<file path="config.mk">
export PLATFORM = ihp-sg13g2
export DESIGN_NAME = dcm_phase_ctrl
export DESIGN_NICKNAME = d
export VERILOG_FILES = /design/src/rtl/dcm_phase_pkg.sv /design/src/rtl/phase_sat.sv /design/src/rtl/dcm_phase_ctrl.sv
export SDC_FILE = /design/constraint.sdc
export NUM_CORES = 1
export LEC_CHECK = 0
export BUFFER_PORTS_ARGS = -buffer_cell sg13g2_buf_2
export CORE_UTILIZATION = 60
export CTS_CLUSTER_DIAMETER = 120
export DETAILED_ROUTE_END_ITERATION = 10
export PLACE_DENSITY = 0.89
export SLEW_MARGIN = 40
export SYNTH_ARGS = -nofsm -noshare
export SYNTH_HDL_FRONTEND = slang
export SYNTH_SLANG_ARGS = --single-unit
</file>
<file path="constraint.sdc">
create_clock -name dcm_clk -period 2.5 [get_ports dcm_clk]
set_clock_uncertainty 0.15 [all_clocks]
set_input_delay 0.125 -clock dcm_clk [delete_from_list [all_inputs] [get_ports dcm_clk]]
set_output_delay 0.125 -clock dcm_clk [all_outputs]
set_load 0.05 [all_outputs]
</file>
<file path="src/rtl/dcm_phase_pkg.sv">
// Shared types and default constants for the DCM variable phase-shift controller.
package dcm_phase_pkg;

    localparam int PHASE_WIDTH_DEF = 9;
    localparam int PHASE_MIN_DEF   = -255;
    localparam int PHASE_MAX_DEF   = 255;

    typedef enum logic [1:0] {
        ST_IDLE = 2'd0,
        ST_ACK  = 2'd1,
        ST_WAIT = 2'd2
    } state_t;

endpackage

</file>
<file path="src/rtl/phase_sat.sv">
// Signed absolute/relative target select with saturation to [MIN, MAX].
module phase_sat
    import dcm_phase_pkg::*;
#(
    parameter int W   = PHASE_WIDTH_DEF,
    parameter int MIN = PHASE_MIN_DEF,
    parameter int MAX = PHASE_MAX_DEF
) (
    input  logic                rel,
    input  logic signed [W-1:0] base,
    input  logic signed [W-1:0] delta,
    output logic signed [W-1:0] result
);

    localparam logic signed [W:0] MIN_X = (W+1)'(MIN);
    localparam logic signed [W:0] MAX_X = (W+1)'(MAX);

    logic signed [W:0] base_x;
    logic signed [W:0] delta_x;
    logic signed [W:0] sum;

    // One extra bit means the relative sum can never wrap before the clamp.
    always_comb begin
        base_x  = $signed({base[W-1], base});
        delta_x = $signed({delta[W-1], delta});
        sum     = rel ? (base_x + delta_x) : delta_x;
        if (sum < MIN_X) begin
            result = MIN_X[W-1:0];
        end else if (sum > MAX_X) begin
            result = MAX_X[W-1:0];
        end else begin
            result = sum[W-1:0];
        end
    end

endmodule

</file>
<file path="src/rtl/dcm_phase_ctrl.sv">
// Walks the DCM variable phase one tap per PSEN/PSDONE handshake toward a clamped target.
// Optional WAIT timeout with sticky err is enabled by defining DCM_PHASE_TIMEOUT_EN.
//
// state   | meaning
// IDLE    | decide: step toward tgt_phase when locked, DCM ready and cur != tgt
// ACK     | dcm_en dropped; absorbs the wrapper's dcm_done fall
// WAIT    | wait for dcm_done high, then count the tap
module dcm_phase_ctrl
    import dcm_phase_pkg::*;
#(
    parameter int PHASE_WIDTH    = PHASE_WIDTH_DEF,
    parameter int PHASE_MIN      = PHASE_MIN_DEF,
    parameter int PHASE_MAX      = PHASE_MAX_DEF,
    parameter int TIMEOUT_CYCLES = 1023
) (
    input  logic                          dcm_clk,
    input  logic                          dcm_rst,
    input  logic                          locked,
    input  logic                          set_stb,
    input  logic                          set_rel,
    input  logic signed [PHASE_WIDTH-1:0] set_phase,
    input  logic                          clr_err,
    output logic                          dcm_en,
    output logic                          dcm_incdec,
    input  logic                          dcm_done,
    output logic signed [PHASE_WIDTH-1:0] cur_phase,
    output logic signed [PHASE_WIDTH-1:0] tgt_phase,
    output logic                          busy,
    output logic                          err
);

    localparam logic signed [PHASE_WIDTH-1:0] ONE = PHASE_WIDTH'(1);

    state_t                          state_q, state_d;
    logic signed [PHASE_WIDTH-1:0]   cur_q, cur_d;
    logic signed [PHASE_WIDTH-1:0]   tgt_q, tgt_d;
    logic signed [PHASE_WIDTH-1:0]   tgt_load;
    logic                            en_q, en_d;
    logic                            incdec_q, incdec_d;

`ifdef DCM_PHASE_TIMEOUT_EN
    localparam int CNT_W = $clog2(TIMEOUT_CYCLES + 1);
    localparam logic [CNT_W-1:0] CNT_LOAD = CNT_W'(TIMEOUT_CYCLES - 1);

    logic [CNT_W-1:0] cnt_q, cnt_d;
    logic             err_q, err_d;
    logic             timeout;
`else
    localparam int unused_timeout_cycles = TIMEOUT_CYCLES;
    logic unused_clr_err;
    assign unused_clr_err = clr_err;
`endif

    phase_sat #(
        .W   (PHASE_WIDTH),
        .MIN (PHASE_MIN),
        .MAX (PHASE_MAX)
    ) u_phase_sat (
        .rel    (set_rel),
        .base   (tgt_q),
        .delta  (set_phase),
        .result (tgt_load)
    );

    always_comb begin
        state_d  = state_q;
        cur_d    = cur_q;
        tgt_d    = set_stb ? tgt_load : tgt_q;
        en_d     = 1'b0;
        incdec_d = incdec_q;
`ifdef DCM_PHASE_TIMEOUT_EN
        cnt_d    = cnt_q;
        timeout  = 1'b0;
`endif
        // The DCM relocks at PHASE_SHIFT 0, so the applied count restarts there.
        if (!locked) begin
            state_d = ST_IDLE;
            cur_d   = '0;
        end else begin
            case (state_q)
                ST_IDLE: begin
                    if (dcm_done && (cur_q != tgt_q)) begin
                        en_d     = 1'b1;
                        incdec_d = (tgt_q > cur_q);
                        state_d  = ST_ACK;
                    end
                end
                ST_ACK: begin
                    state_d = ST_WAIT;
`ifdef DCM_PHASE_TIMEOUT_EN
                    cnt_d   = CNT_LOAD;
`endif
                end
                ST_WAIT: begin
                    if (dcm_done) begin
                        cur_d   = incdec_q ? (cur_q + ONE) : (cur_q - ONE);
                        state_d = ST_IDLE;
                    end
`ifdef DCM_PHASE_TIMEOUT_EN
                    else if (cnt_q == '0) begin
                        timeout = 1'b1;
                        state_d = ST_IDLE;
                    end else begin
                        cnt_d = cnt_q - CNT_W'(1);
                    end
`endif
                end
                default: state_d = ST_IDLE;
            endcase
        end
`ifdef DCM_PHASE_TIMEOUT_EN
        err_d = err_q;
        if (clr_err) begin
            err_d = 1'b0;
        end
        if (timeout) begin
            err_d = 1'b1;
        end
`endif
    end

    always_ff @(posedge dcm_clk or posedge dcm_rst) begin
        if (dcm_rst) begin
            state_q  <= ST_IDLE;
            cur_q    <= '0;
            tgt_q    <= '0;
            en_q     <= 1'b0;
            incdec_q <= 1'b0;
`ifdef DCM_PHASE_TIMEOUT_EN
            cnt_q    <= '0;
            err_q    <= 1'b0;
`endif
        end else begin
            state_q  <= state_d;
            cur_q    <= cur_d;
            tgt_q    <= tgt_d;
            en_q     <= en_d;
            incdec_q <= incdec_d;
`ifdef DCM_PHASE_TIMEOUT_EN
            cnt_q    <= cnt_d;
            err_q    <= err_d;
`endif
        end
    end

    assign dcm_en     = en_q;
    assign dcm_incdec = incdec_q;
    assign cur_phase  = cur_q;
    assign tgt_phase  = tgt_q;
    assign busy       = (state_q != ST_IDLE) || (cur_q != tgt_q);
`ifdef DCM_PHASE_TIMEOUT_EN
    assign err        = err_q;
`else
    assign err        = 1'b0;
`endif

endmodule

</file>
==> impl_metrics.json, run 1 <==
{
  "cp-end-kind": "primary output",
  "place_congestion": 0.4736,
  "nFillCells": 323,
  "vias_per_cell": 6.268,
  "crit_fanout": 8,
  "p_leak_nw": 127.4,
  "fp.dieArea_sq_um": 12840,
  "cp.required_ns": 2.23,
  "rsz0062_at_grt": "false",
  "hold_violations": 0,
  "finalWirelength_microns": 7302,
  "setup-violations-final": 0,
  "grt_max_degree": 9,
  "holdWs_ns": 0.01871,
  "synth_cells": 291,
  "switching_power_mw": 0.5314,
  "antenna_left": 0,
  "numClockSinks": 22,
  "maxSlewViolCount": 0,
  "syn_nets": 307,
  "coreArea_sq_um": 5879,
  "hpwl_microns": 5708,
  "cpPeakStageDelay_ns": 0.35,
  "p_clk_share_pct": 11.1,
  "yosysWarningCount": 1,
  "syn_to_final_growth_pct": 11.05,
  "synth_top_area_share_pct": 29.29,
  "vdd_drop_max_mv": 1.932,
  "maxSlewHeadroom_pct": 83.46,
  "syn-cell-area_sq_um": 3680,
  "crit_type": "reg2out",
  "drtIter0Drc": 149,
  "intPower_mw": 0.8681,
  "die_h_microns": 113.3,
  "worst_pin_slew_ns": 0.4147,
  "mostFrequentLayoutCell": "buf_2",
  "crit_buf_inv": 2,
  "h-tree-depth": 2,
  "antenna_found_initial": 0,
  "portBuffers": 35,
  "diodes": 0,
  "cts_setup_buffers": 0,
  "fp-row-count": 20,
  "swShare_pct": 37.97,
  "power_density_nw_per_um2": 342.6,
  "cp_top_family": "simple AND/OR/NAND/NOR gates",
  "die_w_microns": 113.3,
  "insertion_delay_ns": 0.19,
  "drive_gt1_share_pct": 12.50,
  "cp.depth": 6,
  "hp-class": "in2reg",
  "ff2ff_path_depth": 8,
  "cp_slowest_cell": "nor4_1",
  "fin_area_sq_um": 4086,
  "mostFrequentLayoutCells": "buf_2 (35), nand2_1 (26), nor2_1 (26)",
  "yosysTopAreaCell": "dfrbpq_1",
  "crit_chain": "buf_1 > xnor2_1 > nand4_1 > nor4_1 > nand3_1 > buf_2",
  "seq_power_share_pct": 43.6,
  "grt_pass1_vias": 2046,
  "cts_tree": "done",
  "clk_pin_slew_worst_paths_ns": 0.04,
  "yosys_most_used_dff": "dfrbpq_1",
  "startpoint": "tgt_phase[1]",
  "dr.pass1.iters": 4,
  "setup_tns_ns": 0,
  "start_kind": "register",
  "rrSetupSlack_ns": 0.70,
  "layout_min_cycle_time_ns": 1.819,
  "track_usage_pct": 8.225,
  "synth_seq_area_share_pct": 29.29,
  "drv_fanout": 0,
  "cts_made_buffers": 5,
  "drc_errors": 0,
  "ctsResizeCount": 0,
  "start_util_pct": 62.59,
  "endpoint": "busy",
  "dpl_cell_area_sq_um": 3986,
  "ctsLongestPathBuffers": 2,
  "num_vias": 2106,
  "avgSynthCellArea_sq_um": 12.64,
  "grt_pass1_wl_microns": 11970,
  "synth_cell_types": 31,
  "max_freq_mhz": 549.9,
  "cts-root-buf": "buf_4",
  "post_drt_wl_per_cell_microns": 21.73,
  "arrival_ns": 1.54,
  "rr_startpoint": "tgt_phase[0]",
  "grt_overflow": 0,
  "tap_cells": 0,
  "ys_seq_elements": 22,
  "num-nets-final": 352,
  "max-cap-violations": 0,
  "r2r_end": "tgt_phase[3]",
  "finalCritPeriodShare_pct": 72.74,
  "hold_buffers": 1,
  "power_frac_comb_pct": 45.3,
  "ios": 38,
  "outcome": "finished, final reports clean",
  "synthTopCellsByArea": "dfrbpq_1 (29%), xnor2_1 (6.7%), o21ai_1 (6.2%)"
}
worst reg2reg max path: cells and delay by family, from the launching register on:
family / cells / stage delay [ns]
AO/OA/AOI/OAI: 4 / 0.65
AND/OR/NAND/NOR: 4 / 0.62
flip-flops: 1 / 0.26
per-layer routing:
| metal | wire length (microns) | GRT usage [%] | share of wire, % | vias up |
|---|---|---|---|---|
| Metal3 | 3204 | 12.15 | 44 | 66 |
| Metal4 | 304 | 0.03785 | 4.2 | 0 |
| Metal2 | 3792 | 21.92 | 52 | 935 |
| Metal5 | 0 | 0 | 0 | - |
| Metal1 | - | - | - | 1105 |
sequential cells by signal (all words and copies together), names as in the netlist:
name,count
dcm_en,1
state_q,2
dcm_incdec,1
cur_phase,9
tgt_phase,9
cell families after synthesis:
| family | count (synthesis) | synth area share [%] |
|---|---|---|
| flops | 22 | 29.29 |
| mux | 4 | 1.973 |
| other cells | 1 | 0.1973 |
| simple gates | 140 | 34.17 |
| buf+inv | 34 | 6.608 |
| compound gates | 63 | 17.10 |
| xor+xnor | 27 | 10.65 |
through the flow:
stage	std cells	utilization [%]	setup slack (ns)	total power, mW
2_1_floorplan	291	-	0.7630	1.102
5_1_grt	336	69.51	0.5069	1.485
3_3_place_gp	328	67.81	0.7760	1.221
6_report	336	69.51	0.6815	1.400
4_1_cts	336	69.51	0.6656	1.399
3_5_place_dp	328	67.81	0.7196	1.242
power by group through the flow:
stage / sequential (mW) / clock (mW) / combinational (mW)
finish: 0.611 / 0.155 / 0.634
detailed placement: 0.616 / 0 / 0.626
global route: 0.620 / 0.173 / 0.692
CTS: 0.610 / 0.159 / 0.630
floorplan: 0.689 / 0 / 0.413
global placement: 0.613 / 0 / 0.608
how the worst min path moves through the flow:
stage / from / to / cells past startpoint
2_1_floorplan: set_stb / tgt_phase[1] / 2
3_3_place_gp: locked / state_q[1] / 2
3_5_place_dp: locked / state_q[1] / 2
4_1_cts: dcm_done / state_q[1] / 3
5_1_grt: dcm_done / state_q[1] / 3
6_report: dcm_done / state_q[1] / 3
layout make-up:
| class | instances | area, sq um | area share, % |
|---|---|---|---|
| Clock buffer | 5 | 72.58 | 1.776 |
| Clock inverter | 2 | 10.89 | 0.2664 |
| Inverter | 16 | 87.09 | 2.131 |
| Multi-Input combinational cell | 234 | 2351 | 57.55 |
| Sequential cell | 22 | 1078 | 26.38 |
| Tie cell | 1 | 7.258 | 0.1776 |
| Timing Repair Buffer | 56 | 479.0 | 11.72 |
synth_stat cells, types with 7 or more instances:
master     n
o21ai_1   25
nand2b_1   7
nor2b_1    7
and2_1    16
inv_1     16
xor2_1    10
buf_1     12
nand3_1   17
a21oi_1   20
nor3_1     8
dfrbpq_1  22
a22oi_1    8
nor2_1    26
xnor2_1   17
nand2_1   26
nand4_1    9
Power figures use the tool's default switching activity.
==> run 2: changes to the inputs <==
Settings changed: ABC_AREA from default to 1, CORE_UTILIZATION 60 to 51, PLACE_DENSITY 0.89 to 0.82.
Clock period 2.5 ns to 1.5 ns, I/O delays scaled along.
==> run 2 against run 1 <==
Via count increased by 9.5%. Wire length increased by 12%. Synthesized cell count decreased by 1.7%. Sequential power increased by 65%. Global-route usage increased by 0.13 points. Die area increased by 2.3%. First-iteration DRC count decreased by 11%. Largest cell class unchanged. Worst setup slack got worse by 0.84 ns. Cell area increased by 9.5%. Combinational power increased by 99%. Largest power group unchanged. The run now ends with setup timing unresolved.
==> impl_metrics.json, run 2 <==
{
  "outcome": "finished with violations",
  "violations": "setup timing",
  "cts_tree": "done",
  "synth_cell_types": 26,
  "drtIter0Drc": 133,
  "synth_top_area_share_pct": 33.34,
  "syn_nets": 302,
  "tap_cells": 0,
  "grt_pass1_wl_microns": 12160,
  "grt_pass1_vias": 2021,
  "antenna_left": 0,
  "yosysWarningCount": 1,
  "fin_cells": 418,
  "maxSlewHeadroom_pct": 86.41,
  "synthTopCellsByArea": "dfrbpq_1 (33%), nand2_1 (20%), inv_1 (6.9%)",
  "yosys_most_used_dff": "dfrbpq_1",
  "arrival_ns": 1.59,
  "grt_overflow": 0,
  "avgSynthCellArea_sq_um": 11.31,
  "cpPeakStageDelay_ns": 0.20,
  "yosysTopAreaCell": "dfrbpq_1",
  "crit_path_frequent_cell": "nand2_1",
  "diodes": 0,
  "cts_made_buffers": 5,
  "dr.pass1.iters": 4,
  "dpl_cell_area_sq_um": 3950,
  "setup-violations-final": 15,
  "die_h_microns": 114.6,
  "numClockSinks": 22,
  "num_vias": 2307,
  "fin_area_sq_um": 4474,
  "p_clk_share_pct": 10.8,
  "crit_fanout": 4,
  "drc_errors": 0,
  "crit_chain": "xor2_1 > nor2_2 > a21oi_2 > nand2_1 > nand2_1 > inv_2 > o21ai_1 > nand2_2 > nand3_1 > nand2_2 > nand2_1 > o21ai_1 > nand2_1 > nand2_1 > nand2_1 > nor2_1",
  "antenna_found_initial": 0,
  "finalCritPeriodShare_pct": 110.5,
  "h-tree-depth": 2,
  "mostFrequentLayoutCells": "buf_1 (82), nand2_1 (78), buf_2 (41)",
  "vias_per_cell": 5.519,
  "hold_violations": 0,
  "crit_type": "reg2reg",
  "layout_min_cycle_time_ns": 1.657,
  "track_usage_pct": 8.356,
  "intPower_mw": 1.582,
  "p_leak_nw": 121.0,
  "cp_top_family": "simple AND/OR/NAND/NOR gates",
  "cp_slowest_cell": "dfrbpq_2",
  "mostFrequentLayoutCell": "buf_1",
  "nFillCells": 297,
  "hp-class": "in2reg",
  "cts-root-buf": "buf_4",
  "num-nets-final": 433,
  "coreArea_sq_um": 5988,
  "max_freq_mhz": 603.3,
  "setup_slack_ns": -0.1575,
  "power_frac_comb_pct": 49.5,
  "hpwl_microns": 5529,
  "yosysMostFrequentCell": "nand2_1",
  "clk_pin_slew_worst_paths_ns": 0.05,
  "maxSlewViolCount": 0,
  "ys_seq_elements": 22,
  "grt_max_degree": 9,
  "fp-row-count": 20,
  "placedCellCount": 368,
  "ios": 38,
  "crit_buf_inv": 1,
  "seq_power_share_pct": 39.8,
  "rsz0062_at_grt": "true",
  "synth_commonest_cells": "nand2_1 (87), inv_1 (41), nor2_1 (27)",
  "switching_power_mw": 0.9594,
  "max-cap-violations": 0,
  "cp-end-kind": "register",
  "portBuffers": 35,
  "cp.required_ns": 1.43,
  "ctsLongestPathBuffers": 2,
  "place_congestion": 0.4786,
  "worst_pin_slew_ns": 0.3408,
  "drv_fanout": 0,
  "synth_cells": 286,
  "setup_tns_ns": -1.808,
  "die_w_microns": 114.6,
  "syn-cell-area_sq_um": 3233,
  "drive_gt1_share_pct": 22.49,
  "power_mw": 2.542,
  "synth_seq_area_share_pct": 33.34,
  "swShare_pct": 37.74,
  "power_density_nw_per_um2": 568.1,
  "insertion_delay_ns": 0.20,
  "vdd_drop_max_mv": 9.214,
  "finalWirelength_microns": 8176,
  "start_kind": "register",
  "syn_to_final_growth_pct": 38.38,
  "pre_cts_slack_ns": -0.1667,
  "fp.dieArea_sq_um": 13140,
  "start_util_pct": 54.00,
  "post_drt_wl_per_cell_microns": 19.56
}
-- run 2: tightest hold or removal path, stage by stage --
cell	delay (ns)
buf_2	0.07
inv_1	0.11
nand2_1	0.06
nand2_1	0.05
-- run 2: final cells by class --
| class | instances | area [sq um] | area share (%) |
|---|---|---|---|
| clock inverters | 2 | 10.89 | 0.2433 |
| clock buffers | 6 | 79.83 | 1.784 |
| tie cells | 1 | 7.258 | 0.1622 |
| inverters | 42 | 241.3 | 5.393 |
| flip-flops and latches | 22 | 1101 | 24.61 |
| repair buffers | 128 | 1071 | 23.93 |
| multi-input cells | 217 | 1963 | 43.88 |
-- run 2: power groups by stage --
| stage | clock network [mW] | registers [mW] | logic (mW) |
|---|---|---|---|
| floorplan | 0 | 1.17 | 0.567 |
| global placement | 0 | 1.01 | 1.06 |
| detailed placement | 0 | 1.01 | 1.09 |
| CTS | 0.276 | 1.00 | 1.15 |
| global route | 0.304 | 1.02 | 1.38 |
| finish | 0.273 | 1.01 | 1.26 |
-- run 2: final timing paths --
path,cells after the start,slack (ns),endpoint,from
worst max-delay path,16,-0.16,cur_phase[8],dcm_incdec
worst min-delay path,4,0.05,tgt_phase[2],set_stb
min in group asynchronous,2,0.10,cur_phase[0],dcm_rst
worst max register to register,16,-0.16,cur_phase[8],dcm_incdec
worst min register to register,2,0.17,state_q[1],state_q[0]
max in group asynchronous,3,0.78,tgt_phase[7],dcm_rst
-- run 2: metrics by stage --
stage	utilization [%]	hold WS [ns]
finish	74.73	0.04511
CTS	72.61	0.04375
floorplan	-	0.01086
global route	74.73	0.06501
detailed placement	65.97	0.1179
global placement	65.97	0.1174
-- run 2: repair_timing --
item                                   CTS  global route
endpoints found under the hold margin    5             0
setup buffers                           30            19
setup endpoints to repair               13            16
hold buffers                             3             0
resized for setup                       11            19
pin swaps                                6            10
-- run 2: cell families after synthesis --
group	share of synthesized area (%)
and+or+nand+nor	42.65
buffers and inverters	8.250
AOI/OAI and AO/OA	11.50
DFF	33.34
xor gates and xnor gates	4.041
other	0.2245
-- run 2: layer usage --
| layer | track usage (%) | routed length (microns) | vias to the layer above |
|---|---|---|---|
| Metal1 | - | - | 1186 |
| Metal2 | 24.24 | 4325 | 991 |
| Metal3 | 10.42 | 3031 | 128 |
| Metal4 | 0.5525 | 801 | 2 |
| Metal5 | 0 | 18 | - |
==> run 3: changes to the inputs <==
Settings changed: CORE_UTILIZATION 51 to 40, PLACE_DENSITY 0.82 to 0.73, SETUP_SLACK_MARGIN from default to 0.2.
==> run 3 against run 2 <==
The run still ends with setup timing unresolved. Clock power down 3%. Sequential power is essentially flat. Critical path depth shrank 2. Critical endpoint is now tgt_phase[5]. Largest cell class unchanged.
==> impl_metrics.json, run 3 (synthesis gave the netlist of run 2 again) <==
{
  "fin_util_pct": 58.32,
  "dr.pass1.iters": 4,
  "crit_fanout": 8,
  "hp-class": "in2async",
  "finalCritPeriodShare_pct": 113.5,
  "nFillCells": 467,
  "outcome": "finished with violations",
  "setup-violations-final": 16,
  "fin_area_sq_um": 4527,
  "cts_tree": "done",
  "cp-end-kind": "register",
  "setup_tns_ns": -2.437,
  "max_freq_mhz": 587.1,
  "maxSlewViolCount": 0,
  "tap_cells": 0,
  "start_kind": "register",
  "rsz0062_at_grt": "true",
  "drv_fanout": 0,
  "mostFrequentLayoutCells": "buf_1 (80), nand2_1 (72), buf_2 (43)",
  "hpwl_microns": 5618,
  "holdWs_ns": 0.05520,
  "antenna_left": 0,
  "grt_overflow": 0,
  "cp.required_ns": 1.42,
  "cts_made_buffers": 5,
  "violations": "setup timing",
  "die_w_microns": 124.9,
  "regArea_sq_um": 1105,
  "multi_input_area_sq_um": 1999,
  "num_vias": 2142,
  "cp.depth": 14,
  "fp-row-count": 23,
  "grt_pass1_wl_microns": 12120,
  "drtIter0Drc": 157,
  "track_usage_pct": 6.759,
  "numClockSinks": 22,
  "h-tree-depth": 2,
  "num-nets-final": 433,
  "place_congestion": 0.4918,
  "diodes": 0,
  "crit_type": "reg2reg",
  "fp.dieArea_sq_um": 15600,
  "ios": 38,
  "cpPeakStageDelay_ns": 0.20,
  "pre_cts_slack_ns": -0.1675,
  "arrival_ns": 1.62,
  "hold_violations": 0,
  "power_mw": 2.587,
  "p_leak_nw": 222.4,
  "worst_pin_slew_ns": 0.3536,
  "post_drt_wl_per_cell_microns": 18.51,
  "dpl_cell_area_sq_um": 3930,
  "placedCellCount": 364,
  "cp_top_family": "simple AND/OR/NAND/NOR gates",
  "setup_slack_ns": -0.2032,
  "coreArea_sq_um": 7762,
  "cts-root-buf": "buf_4",
  "crit_chain": "nor2_2 > o21ai_1 > nand2_2 > nand3_1 > nand3_1 > nand2_2 > nand3_1 > buf_1 > a21oi_2 > nand2b_1 > nand3_1 > nand2_2 > nand2_1 > nand2_1",
  "layout_min_cycle_time_ns": 1.703,
  "ctsLongestPathBuffers": 2,
  "antenna_found_initial": 0,
  "ff2ff_path_depth": 14,
  "power_density_nw_per_um2": 571.5,
  "start_util_pct": 41.65,
  "crit_path_frequent_cell": "nand3_1",
  "die_h_microns": 124.9,
  "grt_pass1_vias": 2053,
  "grt_max_degree": 9,
  "max-cap-violations": 0,
  "drc_errors": 0,
  "mostFrequentLayoutCell": "buf_1",
  "portBuffers": 35,
  "crit_buf_inv": 1,
  "fin_cells": 418,
  "cp_slowest_cell": "dfrbpq_2",
  "syn_to_final_growth_pct": 40.01,
  "clk_pin_slew_worst_paths_ns": 0.04,
  "drive_gt1_share_pct": 25.84,
  "maxSlewHeadroom_pct": 85.90,
  "vias_per_cell": 5.124,
  "finalWirelength_microns": 7738,
  "vdd_drop_max_mv": 10.93,
  "insertion_delay_ns": 0.19
}
-- run 3: cell type report --
type                            count  share of cell area (%)
Clock buffer                        6                   1.764
Clock inverter                      2                  0.2405
Inverter                           42                   5.531
Multi-Input combinational cell    217                   44.17
Sequential cell                    22                   24.41
Tie cell                            1                  0.1603
Timing Repair Buffer              128                   23.73
-- run 3: report_power, final --
part / switching [mW] / internal, mW
combinational: 0.774 / 0.537
sequential: 0.0664 / 0.945
clock: 0.131 / 0.134
-- run 3: routing by layer --
layer	vias to the layer above	GRT usage [%]	routed length (microns)
Metal1	1184	-	-
Metal2	917	18.76	4518
Metal3	41	9.495	2983
Metal4	0	0	236
Metal5	-	0	0
-- run 3: timing repair --
item / in CTS / in global routing
hold endpoints to repair: 5 / 0
gates resized for setup: 6 / 31
hold buffers: 3 / 0
endpoints found under the setup margin: 18 / 18
setup buffers: 34 / 9
pin swaps: 11 / 18
-- run 3: final timing paths --
path | start | end | slack (ns)
worst min-delay path | dcm_rst | tgt_phase[1] | 0.06
worst max register to register | tgt_phase[1] | tgt_phase[5] | -0.20
worst min register to register | state_q[0] | state_q[1] | 0.17
max in group asynchronous | dcm_rst | cur_phase[7] | 0.85
worst max-delay path | tgt_phase[1] | tgt_phase[5] | -0.20
min in group dcm_clk | set_stb | tgt_phase[4] | 0.06
